==> config.mk <==
export PLATFORM = asap7
export DESIGN_NAME = led_seq_ctrl
export DESIGN_NICKNAME = d
export VERILOG_FILES = /design/src/rtl/led_seq_pkg.sv /design/src/rtl/led_tick_gen.sv /design/src/rtl/led_seq_ctrl.sv
export SDC_FILE = /design/constraint.sdc
export NUM_CORES = 1
export LEC_CHECK = 0
export BUFFER_PORTS_ARGS = -buffer_cell BUFx2_ASAP7_75t_R
export CAP_MARGIN = 0
export CORE_AREA = 1 1 6.3 10.3
export CORNER = TC
export DETAILED_ROUTE_END_ITERATION = 10
export DIE_AREA = 0 0 7.3 11.3
export PLACE_DENSITY_LB_ADDON = 0.15
export SKIP_LAST_GASP = 1
export SYNTH_ARGS = -nofsm -noshare
export SYNTH_HDL_FRONTEND = slang
export SYNTH_SLANG_ARGS = --single-unit
==> constraint.sdc <==
# times in ps, capacitances in fF
create_clock -name clk -period 470 [get_ports clk]
set_input_delay 70.5 -clock clk [delete_from_list [all_inputs] [get_ports clk]]
set_output_delay 70.5 -clock clk [all_outputs]
set_load 0.5 [all_outputs]
==> src/rtl/led_seq_pkg.sv <==
// Shared types and constants for the LED position/pattern sequencer.
// The pattern-update rule applied on a position wrap is also defined here.
package led_seq_pkg;

    typedef enum logic [1:0] {
        S_IDLE = 2'd0,
        S_RUN  = 2'd1,
        S_HOLD = 2'd2
    } state_t;

    localparam logic [1:0] MODE_CNT  = 2'd0;
    localparam logic [1:0] MODE_ROT  = 2'd1;
    localparam logic [1:0] MODE_INV  = 2'd2;
    localparam logic [1:0] MODE_HOLD = 2'd3;

    localparam logic [2:0] POS_MAX = 3'd7;

    // Pattern produced when pos wraps under the given mode.
    function automatic logic [3:0] wrap_patt(input logic [3:0] patt, input logic [1:0] mode);
        logic [3:0] res;
        res = patt;
        case (mode)
            MODE_CNT:  res = patt + 4'd1;
            MODE_ROT:  res = {patt[2:0], patt[3]};
            MODE_INV:  res = ~patt;
            MODE_HOLD: res = patt;
            default:   res = patt;
        endcase
        return res;
    endfunction

endpackage

==> src/rtl/led_tick_gen.sv <==
// Freezeable step-rate prescaler: counts 0..DIV-1 while run is high, holds otherwise.
// tick is high for the single cycle the count sits at DIV-1.
module led_tick_gen #(
    parameter int DIV   = 50_000_000,
    parameter int CNT_W = 26
) (
    input  logic clk,
    input  logic rst,
    input  logic clr_cnt,
    input  logic run,
    output logic tick
);

    localparam logic [CNT_W-1:0] CNT_LAST = CNT_W'(DIV - 1);

    logic [CNT_W-1:0] cnt;

    assign tick = (cnt == CNT_LAST);

    // The count can only reach DIV-1 while running, and it always returns
    // to 0 on the following edge, so a tick is never left pending in a freeze.
    always_ff @(posedge clk) begin
        if (rst || clr_cnt) begin
            cnt <= '0;
        end else if (tick) begin
            cnt <= '0;
        end else if (run) begin
            cnt <= cnt + 1'b1;
        end
    end

endmodule

==> src/rtl/led_seq_ctrl.sv <==
// Sequencer feeding the 16-LED mapper: steps pos through 8 codes and updates
// patt on each wrap, in free-run, hold or manual single-step operation.
module led_seq_ctrl
    import led_seq_pkg::*;
#(
    parameter int         DIV       = 50_000_000,
    parameter int         CNT_W     = 26,
    parameter logic [3:0] PATT_INIT = 4'b0001
) (
    input  logic       clk,
    input  logic       rst,
    input  logic       clr,
    input  logic       start,
    input  logic       en,
    input  logic       step,
    input  logic       dir,
    input  logic [1:0] mode,
    output logic [2:0] pos,
    output logic [3:0] patt,
    output logic       running,
    output logic       wrap
);

    state_t     state;
    state_t     state_nxt;
    logic       start_q;
    logic       step_q;
    logic       start_edge;
    logic       step_edge;
    logic       tick;
    logic       cnt_run;
    logic       clr_cnt;
    logic       adv;
    logic       at_end;
    logic       wrap_nxt;
    logic [2:0] pos_nxt;
    logic [3:0] patt_nxt;

    assign start_edge = start & ~start_q;
    assign step_edge  = step & ~step_q;
    assign running    = (state == S_RUN);

    led_tick_gen #(
        .DIV   (DIV),
        .CNT_W (CNT_W)
    ) u_tick (
        .clk     (clk),
        .rst     (rst),
        .clr_cnt (clr_cnt),
        .run     (cnt_run),
        .tick    (tick)
    );

    always_comb begin
        state_nxt = state;
        adv       = 1'b0;
        cnt_run   = 1'b0;
        // Holding the prescaler at 0 throughout IDLE covers the clear on exit.
        clr_cnt   = clr || (state == S_IDLE);
        case (state)
            S_IDLE: begin
                if (start_edge) begin
                    state_nxt = en ? S_RUN : S_HOLD;
                end
            end
            S_RUN: begin
                cnt_run = en;
                adv     = tick;
                if (!en) begin
                    state_nxt = S_HOLD;
                end
            end
            S_HOLD: begin
                if (en) begin
                    state_nxt = S_RUN;
                end else if (step_edge) begin
                    adv = 1'b1;
                end
            end
            default: begin
                state_nxt = S_IDLE;
            end
        endcase
    end

    always_comb begin
        at_end   = dir ? (pos == 3'd0) : (pos == POS_MAX);
        wrap_nxt = adv && at_end;
        pos_nxt  = pos;
        if (adv) begin
            pos_nxt = dir ? (pos - 3'd1) : (pos + 3'd1);
        end
        patt_nxt = wrap_nxt ? wrap_patt(patt, mode) : patt;
    end

    always_ff @(posedge clk) begin
        if (rst || clr) begin
            state   <= S_IDLE;
            pos     <= 3'd0;
            patt    <= PATT_INIT;
            wrap    <= 1'b0;
            start_q <= 1'b0;
        end else begin
            state   <= state_nxt;
            pos     <= pos_nxt;
            patt    <= patt_nxt;
            wrap    <= wrap_nxt;
            start_q <= start;
        end
    end

    // clr leaves the step history alone so a held button does not re-trigger.
    always_ff @(posedge clk) begin
        if (rst) begin
            step_q <= 1'b0;
        end else begin
            step_q <= step;
        end
    end

endmodule

# Yosys cells after proc, flatten, opt, wreduce, memory -nomap -nowiden
# Cells that the tools add are included.
[word_totals] regBits=38 latch_bits=0 mem_bits_rw=0 romBits=0 inputBits=9 out_inout_bits=9 elab_cells=49 mem_count=0
[op_classes] n_addsub=4 multipliers=0 n_div=0 magnitude_cmp=0 eq_ne=10 shifts=0 muxes=12 bitwise_logic=6 reduce_logical=10
[ops] op="adder 26 x 1 -> 26 bit (second input constant)" n=1
[ops] op="== test 26 bit (second input constant)" n=1
[ops] op="one-hot mux 4 bit (3 select lines)" n=1
[ops] op="two-way mux 2 bit" n=4
[ops] op="== test 2 bit (second input constant)" n=3
[ops] op="!= test 2 bit (second input constant)" n=3
[ops] op="one-hot mux 2 bit (3 select lines)" n=1
[ops] op="adder 4 x 1 -> 4 bit (second input constant)" n=1
[ops] op="== test 2 x 1 -> 1 bit (second input constant)" n=2
[ops] op="zero test 2 bit" n=2
[ops] op="two-way mux 1 bit" n=4
[ops] op="NOT 4 bit" n=1
[ops] op="adder 3 x 1 -> 3 bit (second input constant)" n=1
[ops] op="== test 3 bit (second input constant)" n=1
[ops] op="zero test 3 bit" n=1
[ops] op="logical OR 1 bit" n=3
[ops] op="two-way mux 3 bit" n=1
[ops] op="NOT 1 bit" n=3
[ops] op="AND reduction 3 bit" n=1
[ops] op="subtractor 3 x 1 -> 3 bit (second input constant)" n=1
[ops] op="bitwise AND 1 bit" n=2
[ops] op="one-hot mux 1 bit (2 select lines)" n=1
[ops] op="AND reduction 2 bit" n=1
[ops] op="OR reduction 2 bit" n=1
[ops] op="logical AND 1 bit" n=1

# Depth between registers and ports, before layout
# Gate-level depths: netlist (run 1).
[depth] word_depth=7 mapped_depth=8 depth_no_buf=6

# By module
# Synthesis (run 1) repeated with hierarchy kept, for this count alone.
[hier_totals] hier_cells=274 area_unflattened_um2=34.292
[modules_own_cells] mod="led_tick_gen" instances=1 cells_each=189 area_each_um2=24.261 seq_area_each_um2=7.582
[modules_own_cells] mod="led_seq_ctrl" instances=1 cells_each=85 area_each_um2=10.031 seq_area_each_um2=3.499

# Least setup slack after synthesis (run 1)
# No wires, ideal clock.
[synth_path] path_type="reg2reg" start="register u_tick.cnt[0]" end="register u_tick.cnt[23]" setup_ps=17.2 arrival_time_ps=333.6 required_time_ps=452.8 path_slack_ps=119.2 stages_incl_launch_ff=9 path_buffers=2 period_less_slack_ps=350.8 cell_sequence="DFFHQNx1 -> OR3x1 -> OR4x1 -> BUFx3 -> OR4x1 -> BUFx3 -> OR5x1 -> XOR2x2 -> AND2x2"
[synth_via] elab_chain_cells=2 word_cells_on_any_way=3
[synth_rtl] item="start, declared" line="led_tick_gen.sv:16" text="logic [CNT_W-1:0] cnt;"
[synth_rtl] item="start signal, assigned" line="led_tick_gen.sv:28" text="cnt <= cnt + 1'b1;"
[synth_rtl] item="branches (longest 2 deep; another with adder 26 x 1 -> 26 bit)"
# Parallel ways; which one is timed is not known.
# A chain may end at the register's enable or synchronous reset.

# Worst setup path in the final report (run 1)
# Same ends and word-level chain as after synthesis.

==> results of run 1 <==
## synthesized netlist by cell type
cell type  count
AO21x1         5
OR5x1          7
AOI21x1        4
INVx1         21
OA33x2         1
OR2x2          5
AO22x1         1
OA21x2         4
OR4x1         11
NOR3x1         1
AO221x1        1
NOR2x1         3
BUFx6f         1
BUFx2          5
OA211x2        5
BUFx3          2
XOR2x2         8
XNOR2x2        3
DFFHQNx1      38
OAI21x1       13
OR3x1         16
NAND2x1       14
AND4x1         2
AND3x1        23
AND2x2        14
## kinds of logic after synthesis
family | synth area share
simple gates | 0.327
flops | 0.408
compound gates | 0.141
buf+inv | 0.0591
xor+xnor | 0.0650
## metrics by stage
| stage | cells | power [µW] | instance area, µm² |
|---|---|---|---|
| finish | 294 | 158 | 30.5 |
| global route | 294 | 162 | 30.5 |
| CTS | 294 | 159 | 30.5 |
| detailed placement | 286 | 107 | 29.8 |
| global placement | 286 | 107 | 29.8 |
| floorplan | 208 | 105 | 27.1 |
## registers in the layout (all words and copies together) (netlist names)
name	count
u_tick.cnt	26
patt	4
pos	3
state	2
start_q	1
step_q	1
wrap	1
## path summary, 6_finish.rpt
check                               from                          end  slack (ps)  depth (start not counted)
max           u_tick.cnt[0]$_SDFFE_PP0P_  u_tick.cnt[23]$_SDFFE_PP0P_          89                          6
min                                  rst            step_q$_SDFF_PP0_          25                          2
max reg2reg   u_tick.cnt[0]$_SDFFE_PP0P_  u_tick.cnt[23]$_SDFFE_PP0P_          89                          6
min reg2reg  u_tick.cnt[18]$_SDFFE_PP0P_  u_tick.cnt[18]$_SDFFE_PP0P_          58                          1
## critical path, stage by stage (launching register included)
cell and delay (ps):
DFFHQNx1 71, OR3x1 41, OR4x1 62, OR4x1 75
OR5x1 62, XOR2x2 37, AND2x2 19
## power by group
group	internal (µW)	leakage (µW)	switching (µW)
registers	95.2	0.00832	0.373
logic	3.27	0.0172	3.82
clock network	23.2	0.000844	32.3
## per-layer routing
layer	wire (µm)	vias to the layer above	track usage
M7	0	-	0
M6	0	0	0
M5	9	0	0.0234
M4	30	11	0.0205
M3	258	88	0.167
M2	151	987	0.124
M1	-	760	-
## area by class of cell
type	instances	area, µm²	share of cell area
Timing Repair Buffer	18	1.33	0.0435
Multi-Input combinational cell	141	14.5	0.474
Clock buffer	7	0.642	0.0210
Inverter	21	0.919	0.0301
Clock inverter	1	0.102	0.00334
Sequential cell	38	11.1	0.363
Tap cell	68	1.98	0.0650
==> metrics.md, run 1 <==
| Metric | Value |
|---|---|
| Worst Path Max Fanout | `10` |
| Worst slack, placed | `94.2 ps` |
| Final Hold Violating Endpoints | `0` |
| GR Overflow Total | `0` |
| Sequential area share after synthesis | `0.408` |
| # resized after CTS | `0` |
| Worst-Margin Slew | `99.5 ps` |
| IO Port Bufs | `17` |
| Routed WL per cell | `1.53 µm` |
| Syn_nets | `217` |
| TritonRoute pass-1 iters | `2` |
| CTS Sinks | `38` |
| Core area | `48.1 µm²` |
| # DRC | `0` |
| Clk buf depth | `2` |
| Critical Path End Type | `register` |
| Root buffer cell | `BUFx2` |
| Unique masters post-synth | `25` |
| CTS tree | `done` |
| Mapped cell area | `27.1 µm²` |
| Starting DRT DRC Count | `22` |
| Final Wtd Congestion | `0.520` |
| Total GRT Usage | `0.0701` |
| Setup Crit Path Kind | `register to register` |
| Syn avg cell area | `0.131 µm²` |
| Vias in the first global route | `1,748` |
| Die Footprint | `82.5 µm²` |
| Min Tclk post-route | `381 ps` |
| Yosys warnings | `1` |
| Share of the synthesized area in the top cell type | `0.408` |
| Post-route ant nets | `0` |
| Final net count | `234` |
| MaxCap Viol Count | `0` |
| Setup TNS | `0 ps` |
| Fill cell count | `251` |
| Final setup viols | `0` |
| Max IR drop VDD | `0.00255 V` |
| Vias per Instance | `6.28` |
| Fin Hold WS | `24.7 ps` |
| Leakage | `0.0264 µW` |
| Max-slew violation count | `0` |
| Fraction of layout cells with a size suffix above 1 | `0.292` |
| N_diodes | `0` |
| Area growth syn-to-layout | `12.4%` |
| H-tree levels | `2` |
| Final Skew | `5.43 ps` |
| Rows | `34` |
| Largest net degree at the start of global routing | `15` |
| Crit path launch type | `register` |
| Most frequent cells in the layout | `38 x DFFHQNx1, 23 x AND3x1, 23 x BUFx2` |
| Slew headroom | `0.689` |
| Vias | `1,846` |
| Die H | `11.3 µm` |
| Pwr dens | `5180 nW/µm²` |
| Final core utilization | `0.635` |
| Worst setup margin | `89.4 ps` |
| Top cell type by total area after synthesis | `DFFHQNx1` |
| Die Wd | `7.30 µm` |
| Worst min path class | `primary input to register` |
| Num ports | `18` |
| Outcome | `complete, no violations` |
| CP Data Required Time | `513 ps` |
| Clk slew on worst S/H paths | `37 ps` |
| Largest cells by area after synthesis | `DFFHQNx1 41%, AND3x1 7.4%, OAI21x1 5.6%` |
| Postcts setup bufs | `0` |
| CP arrival | `423 ps` |
| Commonest non-fill, non-tap cell in the layout | `DFFHQNx1` |
| Mapped Cells | `208` |
| Post-CTS Hold Buffers | `0` |
| Max Fclk | `2.63 GHz` |
| Crit share post-route | `0.810` |
| WL final | `450 µm` |
| Post-DP HPWL | `355 µm` |
| Unrepaired setup endpoints after global routing | `false` |
| Clock Latency Late Sink | `54 ps` |
| Initial core utilization | `0.565` |
| TritonCTS Buffers | `5` |
| Synth Register Bits | `38` |
| First-pass GRT wire length | `739 µm` |
No activity file was read; power rests on OpenSTA's default activity.
==> run 2, diff against run 1 <==
Settings changed: ABC_AREA set to 1, CORE_AREA 1 1 6.3 10.3 to 1 1 7.1 11.7, DIE_AREA 0 0 7.3 11.3 to 0 0 8.1 12.7.
Clock period 470 ps to 330 ps, I/O delays scaled along.
==> run 2 against run 1 <==
  * Register-to-register slack worse by 51 ps
  * Area after synthesis grew 21%
  * Largest power group unchanged
  * Flip-flop and latch count stayed put
  * Total power increased by 35%
  * Sequential power up 42%
==> metrics.md, run 2 <==
| Metric | Value |
|---|---|
| Outcome | `complete, no violations` |
| Sequential area share after synthesis | `0.337` |
| Crit path launch type | `register` |
| FF+latch area | `11.1 µm²` |
| Max reg flops | `26` |
| Post-CTS Hold Buffers | `0` |
| N_diodes | `0` |
| IO Port Bufs | `17` |
| Worst Path Max Fanout | `19` |
| Setup Crit Path Kind | `register to register` |
| Total power | `213 µW` |
| Mapped cell area | `32.9 µm²` |
| Pwr dens | `5780 nW/µm²` |
| Clock share of power | `0.297` |
| Top cell type by total area after synthesis | `DFFHQNx1` |
| # DRC | `0` |
| Ys async rst share | `0` |
| GR Overflow Total | `0` |
| Fraction of layout cells with a size suffix above 1 | `0.271` |
| Max IR drop VDD | `0.00162 V` |
| Sw frac | `0.236` |
| Die Wd | `8.10 µm` |
| Critical Path End Type | `register` |
| Slew headroom | `0.812` |
| Final Skew | `5.08 ps` |
| CP Data Required Time | `369 ps` |
| Most common cell in the netlist | `INVx1` |
| Routed WL per cell | `1.38 µm` |
| Design area | `36.8 µm²` |
| CTS tree | `done` |
| Leakage | `0.0301 µW` |
| Num ports | `18` |
| Postcts setup bufs | `0` |
| Worst-Margin Slew | `60.1 ps` |
| Post-route ant nets | `0` |
| Post-DP HPWL | `423 µm` |
| Unrepaired setup endpoints after global routing | `false` |
| Vias in the first global route | `2,112` |
| Most frequent cells in the layout | `40 x INVx1, 38 x DFFHQNx1, 31 x NAND2x1` |
| Final net count | `300` |
| Fin Hold WS | `3.75 ps` |
| Unique masters post-synth | `30` |
| Core area | `63.7 µm²` |
| Max-slew violation count | `0` |
| Clk slew on worst S/H paths | `34 ps` |
| Area growth syn-to-layout | `12.0%` |
| Die Footprint | `103 µm²` |
| Syn avg cell area | `0.124 µm²` |
| Initial core utilization | `0.517` |
| R2r setup slk | `39 ps` |
| CTS Sinks | `38` |
| Commonest cells in the netlist | `40 x INVx1, 38 x DFFHQNx1, 31 x NAND2x1, 29 x NOR2x1, 20 x AND3x1` |
| Mapped Cells | `266` |
| Vias per Instance | `5.62` |
| Yosys warnings | `1` |
| Final Wtd Congestion | `0.540` |
| Total GRT Usage | `0.0644` |
| Dpl cells | `362` |
| Crit share post-route | `0.882` |
| Combinational share of power | `0.063` |
| Max Fclk | `3.43 GHz` |
| H-tree levels | `2` |
| Share of the synthesized area in the top cell type | `0.337` |
| MaxCap Viol Count | `0` |
| Fill cell count | `381` |
| Clk buf depth | `2` |
| Worst min path class | `primary input to register` |
| Internal power | `163 µW` |
| First-pass GRT wire length | `858 µm` |
| Power share of the sequential group | `0.640` |
| Vias | `2,075` |
| Root buffer cell | `BUFx2` |
| CP arrival | `330 ps` |
| Final Hold Violating Endpoints | `0` |
| Biggest register | `u_tick.cnt` |
| Multi-input combinational cell area | `19.5 µm²` |
| Final Non-Filler Cells | `369` |
| Placed Area | `36.3 µm²` |
| Syn_nets | `275` |
| Clock Latency Late Sink | `52 ps` |
| Rows | `39` |
| Synth Register Bits | `38` |
| Setup TNS | `0 ps` |
| Dominant synthesized flop cell | `DFFHQNx1` |
| Starting DRT DRC Count | `26` |
| Min Tclk post-route | `291 ps` |
| TritonCTS Buffers | `5` |
| WL final | `508 µm` |
| Largest registers | `u_tick.cnt: 26 flops, patt: 4 flops, pos: 3 flops` |
| TritonRoute pass-1 iters | `2` |
| # resized after CTS | `0` |
| NetSw | `50.3 µW` |
| Commonest non-fill, non-tap cell in the layout | `INVx1` |
| Largest cells by area after synthesis | `DFFHQNx1 34%, NAND2x1 8.2%, NOR2x1 7.7%` |
| Largest net degree at the start of global routing | `20` |
| Die H | `12.7 µm` |
| Final setup viols | `0` |
## run 2: cell types whose count changed after synthesis, sizes merged, moves of 5 or more
cell and delta:
NAND2 +23, BUF -5, AOI21 +6, OR3 -6, INV +21, NAND3 +5, NOR2 +35, OR4 -10
OR5 -7
## run 2: worst max-delay path, cell delays in order, from the launching register on
cell	delay, ps
DFFHQNx1	76
NOR2x2	26
AND2x2	29
NAND3x1	26
NOR2x2	21
NOR3x1	18
BUFx3	41
OAI21x1	24
NOR2x2	12
## run 2: power by group through the flow
stage / clock network [µW] / registers [µW] / logic (µW)
after detailed placement: 0 / 142 / 13.5
after global placement: 0 / 142 / 13.4
final: 63.3 / 136 / 13.3
after CTS: 64.2 / 136 / 13.5
after floorplan: 0 / 142 / 9.67
after global routing: 68.5 / 136 / 14.2
## run 2: metrics by stage
step                      worst slack [ps]  utilization
after floorplan                       57.0            -
after CTS                             37.9        0.579
after detailed placement              41.2        0.571
final                                 38.9        0.579
after global routing                  27.8        0.579
after global placement                45.9        0.571
## run 2: final cells by class
| cell class | instances | area share |
|---|---|---|
| Multi-Input combinational cell | 183 | 0.529 |
| Sequential cell | 38 | 0.301 |
| Timing Repair Buffer | 21 | 0.0431 |
| Tap cell | 78 | 0.0617 |
| Inverter | 42 | 0.0510 |
| Clock buffer | 7 | 0.0139 |
## run 2: path summary, 6_finish.rpt
| path | start | end | cells past startpoint |
|---|---|---|---|
| worst max-delay path | u_tick.cnt[12]$_SDFFE_PP0P_ | u_tick.cnt[25]$_SDFFE_PP0P_ | 8 |
| worst min-delay path | rst | step_q$_SDFF_PP0_ | 2 |
| worst max register to register | u_tick.cnt[12]$_SDFFE_PP0P_ | u_tick.cnt[25]$_SDFFE_PP0P_ | 8 |
| worst min register to register | u_tick.cnt[18]$_SDFFE_PP0P_ | u_tick.cnt[18]$_SDFFE_PP0P_ | 1 |
## run 2: cells by family after synthesis
logic type,count (synthesis),share of synthesized area
buffers and inverters,45,0.0704
flip-flops,38,0.337
XOR/XNOR,7,0.0341
AND/OR/NAND/NOR,132,0.406
AO/OA/AOI/OAI,44,0.153
## run 2: layer usage
layer  routed length, µm  vias up  global-route usage
M1                     -      902                   -
M2                   163     1115               0.101
M3                   307       43               0.165
M4                    22       15              0.0183
M5                    13        0              0.0220
M6                     0        0                   0
M7                     0        -                   0
==> run 3, diff against run 2 <==
Settings changed: CORE_AREA 1 1 7.1 11.7 to 1 1 9 9.2, DIE_AREA 0 0 8.1 12.7 to 0 0 10 10.2.
==> run 3 against run 2 <==
  * Setup slack worse by 3.6 ps
  * Global-route usage fell by 0.17 points
  * Sequential share of layout area up 0.26 points
  * Utilization decreased by 1.0 points
  * Combinational power hardly changed
  * Wire length shrank 5.7%
  * Non-clock buffer count is the same
  * Critical path type unchanged
  * Largest power group unchanged
  * Highest routed layer unchanged
==> metrics.md, run 3 (synthesis results as in run 2) <==
| Metric | Value |
|---|---|
| Vias in the first global route | `2,008` |
| CTS tree | `done` |
| Final Wtd Congestion | `0.512` |
| Min Tclk post-route | `295 ps` |
| Worst min path class | `primary input to register` |
| Max IR drop VDD | `0.00193 V` |
| # DRC | `0` |
| Fraction of layout cells with a size suffix above 1 | `0.274` |
| Clk slew on worst S/H paths | `33 ps` |
| Commonest non-fill, non-tap cell in the layout | `INVx1` |
| Core area | `64.3 µm²` |
| Clock Latency Late Sink | `53 ps` |
| Setup Crit Path Kind | `register to register` |
| Fill cell count | `404` |
| Routed WL per cell | `1.36 µm` |
| Sw frac | `0.232` |
| Post-CTS Hold Buffers | `0` |
| Starting DRT DRC Count | `14` |
| Root buffer cell | `BUFx2` |
| Die Footprint | `102 µm²` |
| Setup TNS | `0 ps` |
| Internal power | `173 µW` |
| Post-DP HPWL | `381 µm` |
| Multi-input combinational cell area | `19.5 µm²` |
| WL final | `479 µm` |
| Rows | `30` |
| Post-route ant nets | `0` |
| CP arrival | `337 ps` |
| Worst-Margin Slew | `57.6 ps` |
| Final setup viols | `0` |
| Crit path launch type | `register` |
| Outcome | `complete, no violations` |
| GR Overflow Total | `0` |
| Critical Path End Type | `register` |
| CP Data Required Time | `372 ps` |
| Clock share of power | `0.337` |
| Largest registers | `u_tick.cnt: 26 flops, patt: 4 flops, pos: 3 flops` |
| NetSw | `52.3 µW` |
| Final net count | `300` |
| Largest net degree at the start of global routing | `20` |
| Vias per Instance | `5.92` |
| Max-slew violation count | `0` |
| Worst Path Max Fanout | `10` |
| Total GRT Usage | `0.0627` |
| N_diodes | `0` |
| Leakage | `0.0304 µW` |
| Pwr dens | `6170 nW/µm²` |
| Biggest register | `u_tick.cnt` |
| CTS Sinks | `38` |
| TritonCTS Buffers | `5` |
| H-tree levels | `2` |
| Combinational share of power | `0.058` |
| Slew headroom | `0.820` |
| Initial core utilization | `0.512` |
| Unrepaired setup endpoints after global routing | `false` |
| Die Wd | `10 µm` |
| First-pass GRT wire length | `825 µm` |
| # resized after CTS | `0` |
| Final Hold Violating Endpoints | `0` |
| Most frequent cells in the layout | `40 x INVx1, 38 x DFFHQNx1, 31 x NAND2x1` |
| Crit share post-route | `0.893` |
| MaxCap Viol Count | `0` |
| IO Port Bufs | `17` |
| Final Skew | `5.55 ps` |
| Max reg flops | `26` |
| Postcts setup bufs | `0` |
| Area growth syn-to-layout | `11.0%` |
| Vias | `2,085` |
| Clk buf depth | `2` |
| FF+latch area | `11.1 µm²` |
| Max Fclk | `3.39 GHz` |
| Power share of the sequential group | `0.605` |
| Final core utilization | `0.568` |
| Fin Hold WS | `4.67 ps` |
| Num ports | `18` |
| TritonRoute pass-1 iters | `2` |
| Die H | `10.2 µm` |
run 3: metal layers:
metal | share of wire | up-vias | wire, µm | track usage
M2 | 0.44 | 1104 | 213 | 0.141
M6 | 0 | 0 | 0 | 0
M1 | - | 903 | - | -
M7 | 0 | - | 0 | 0
M3 | 0.47 | 62 | 224 | 0.122
M4 | 0.056 | 16 | 27 | 0.0228
M5 | 0.029 | 0 | 14 | 0.0197
run 3: path summary, 6_finish.rpt:
check | slack, ps | end | start | cells after the start
worst max-delay path | 35 | u_tick.cnt[25]$_SDFFE_PP0P_ | state[1]$_SDFFE_PP0P_ | 10
worst min-delay path | 5 | step_q$_SDFF_PP0_ | rst | 2
worst max register to register | 35 | u_tick.cnt[25]$_SDFFE_PP0P_ | state[1]$_SDFFE_PP0P_ | 10
worst min register to register | 55 | u_tick.cnt[18]$_SDFFE_PP0P_ | u_tick.cnt[18]$_SDFFE_PP0P_ | 1
run 3: final cells by class:
class	instances	area share
Timing Repair Buffer	21	0.0435
Sequential cell	38	0.303
Multi-Input combinational cell	183	0.534
Inverter	42	0.0515
Clock buffer	8	0.0196
Tap cell	60	0.0479
run 3: power by group through the flow:
stage,Sequential (µW),Combinational [µW],Clock [µW]
final,136,13.1,75.8
after global routing,136,13.8,80.5
after CTS,136,13.2,77.5
after detailed placement,142,13.2,0
after global placement,142,13.2,0
after floorplan,142,9.67,0
run 3: metrics by stage:
step                      setup slack [ps]  total power, µW  std cells  area (µm²)
after detailed placement              37.0              156        344        35.8
after CTS                             36.0              227        352        36.5
after floorplan                       57.0              152        266        32.9
after global placement                38.9              156        344        35.8
after global routing                  23.5              231        352        36.5
final                                 35.2              225        352        36.5
run 3: critical path, cell delays in order, from the launching register on:
cell	delay, ps
DFFHQNx1	71
INVx3	17
NOR2x2	18
NAND2x2	37
NOR2x2	23
NAND2x2	23
NOR2x2	19
AND2x4	29
NAND3x2	17
OAI21x1	17
NOR2x2	11
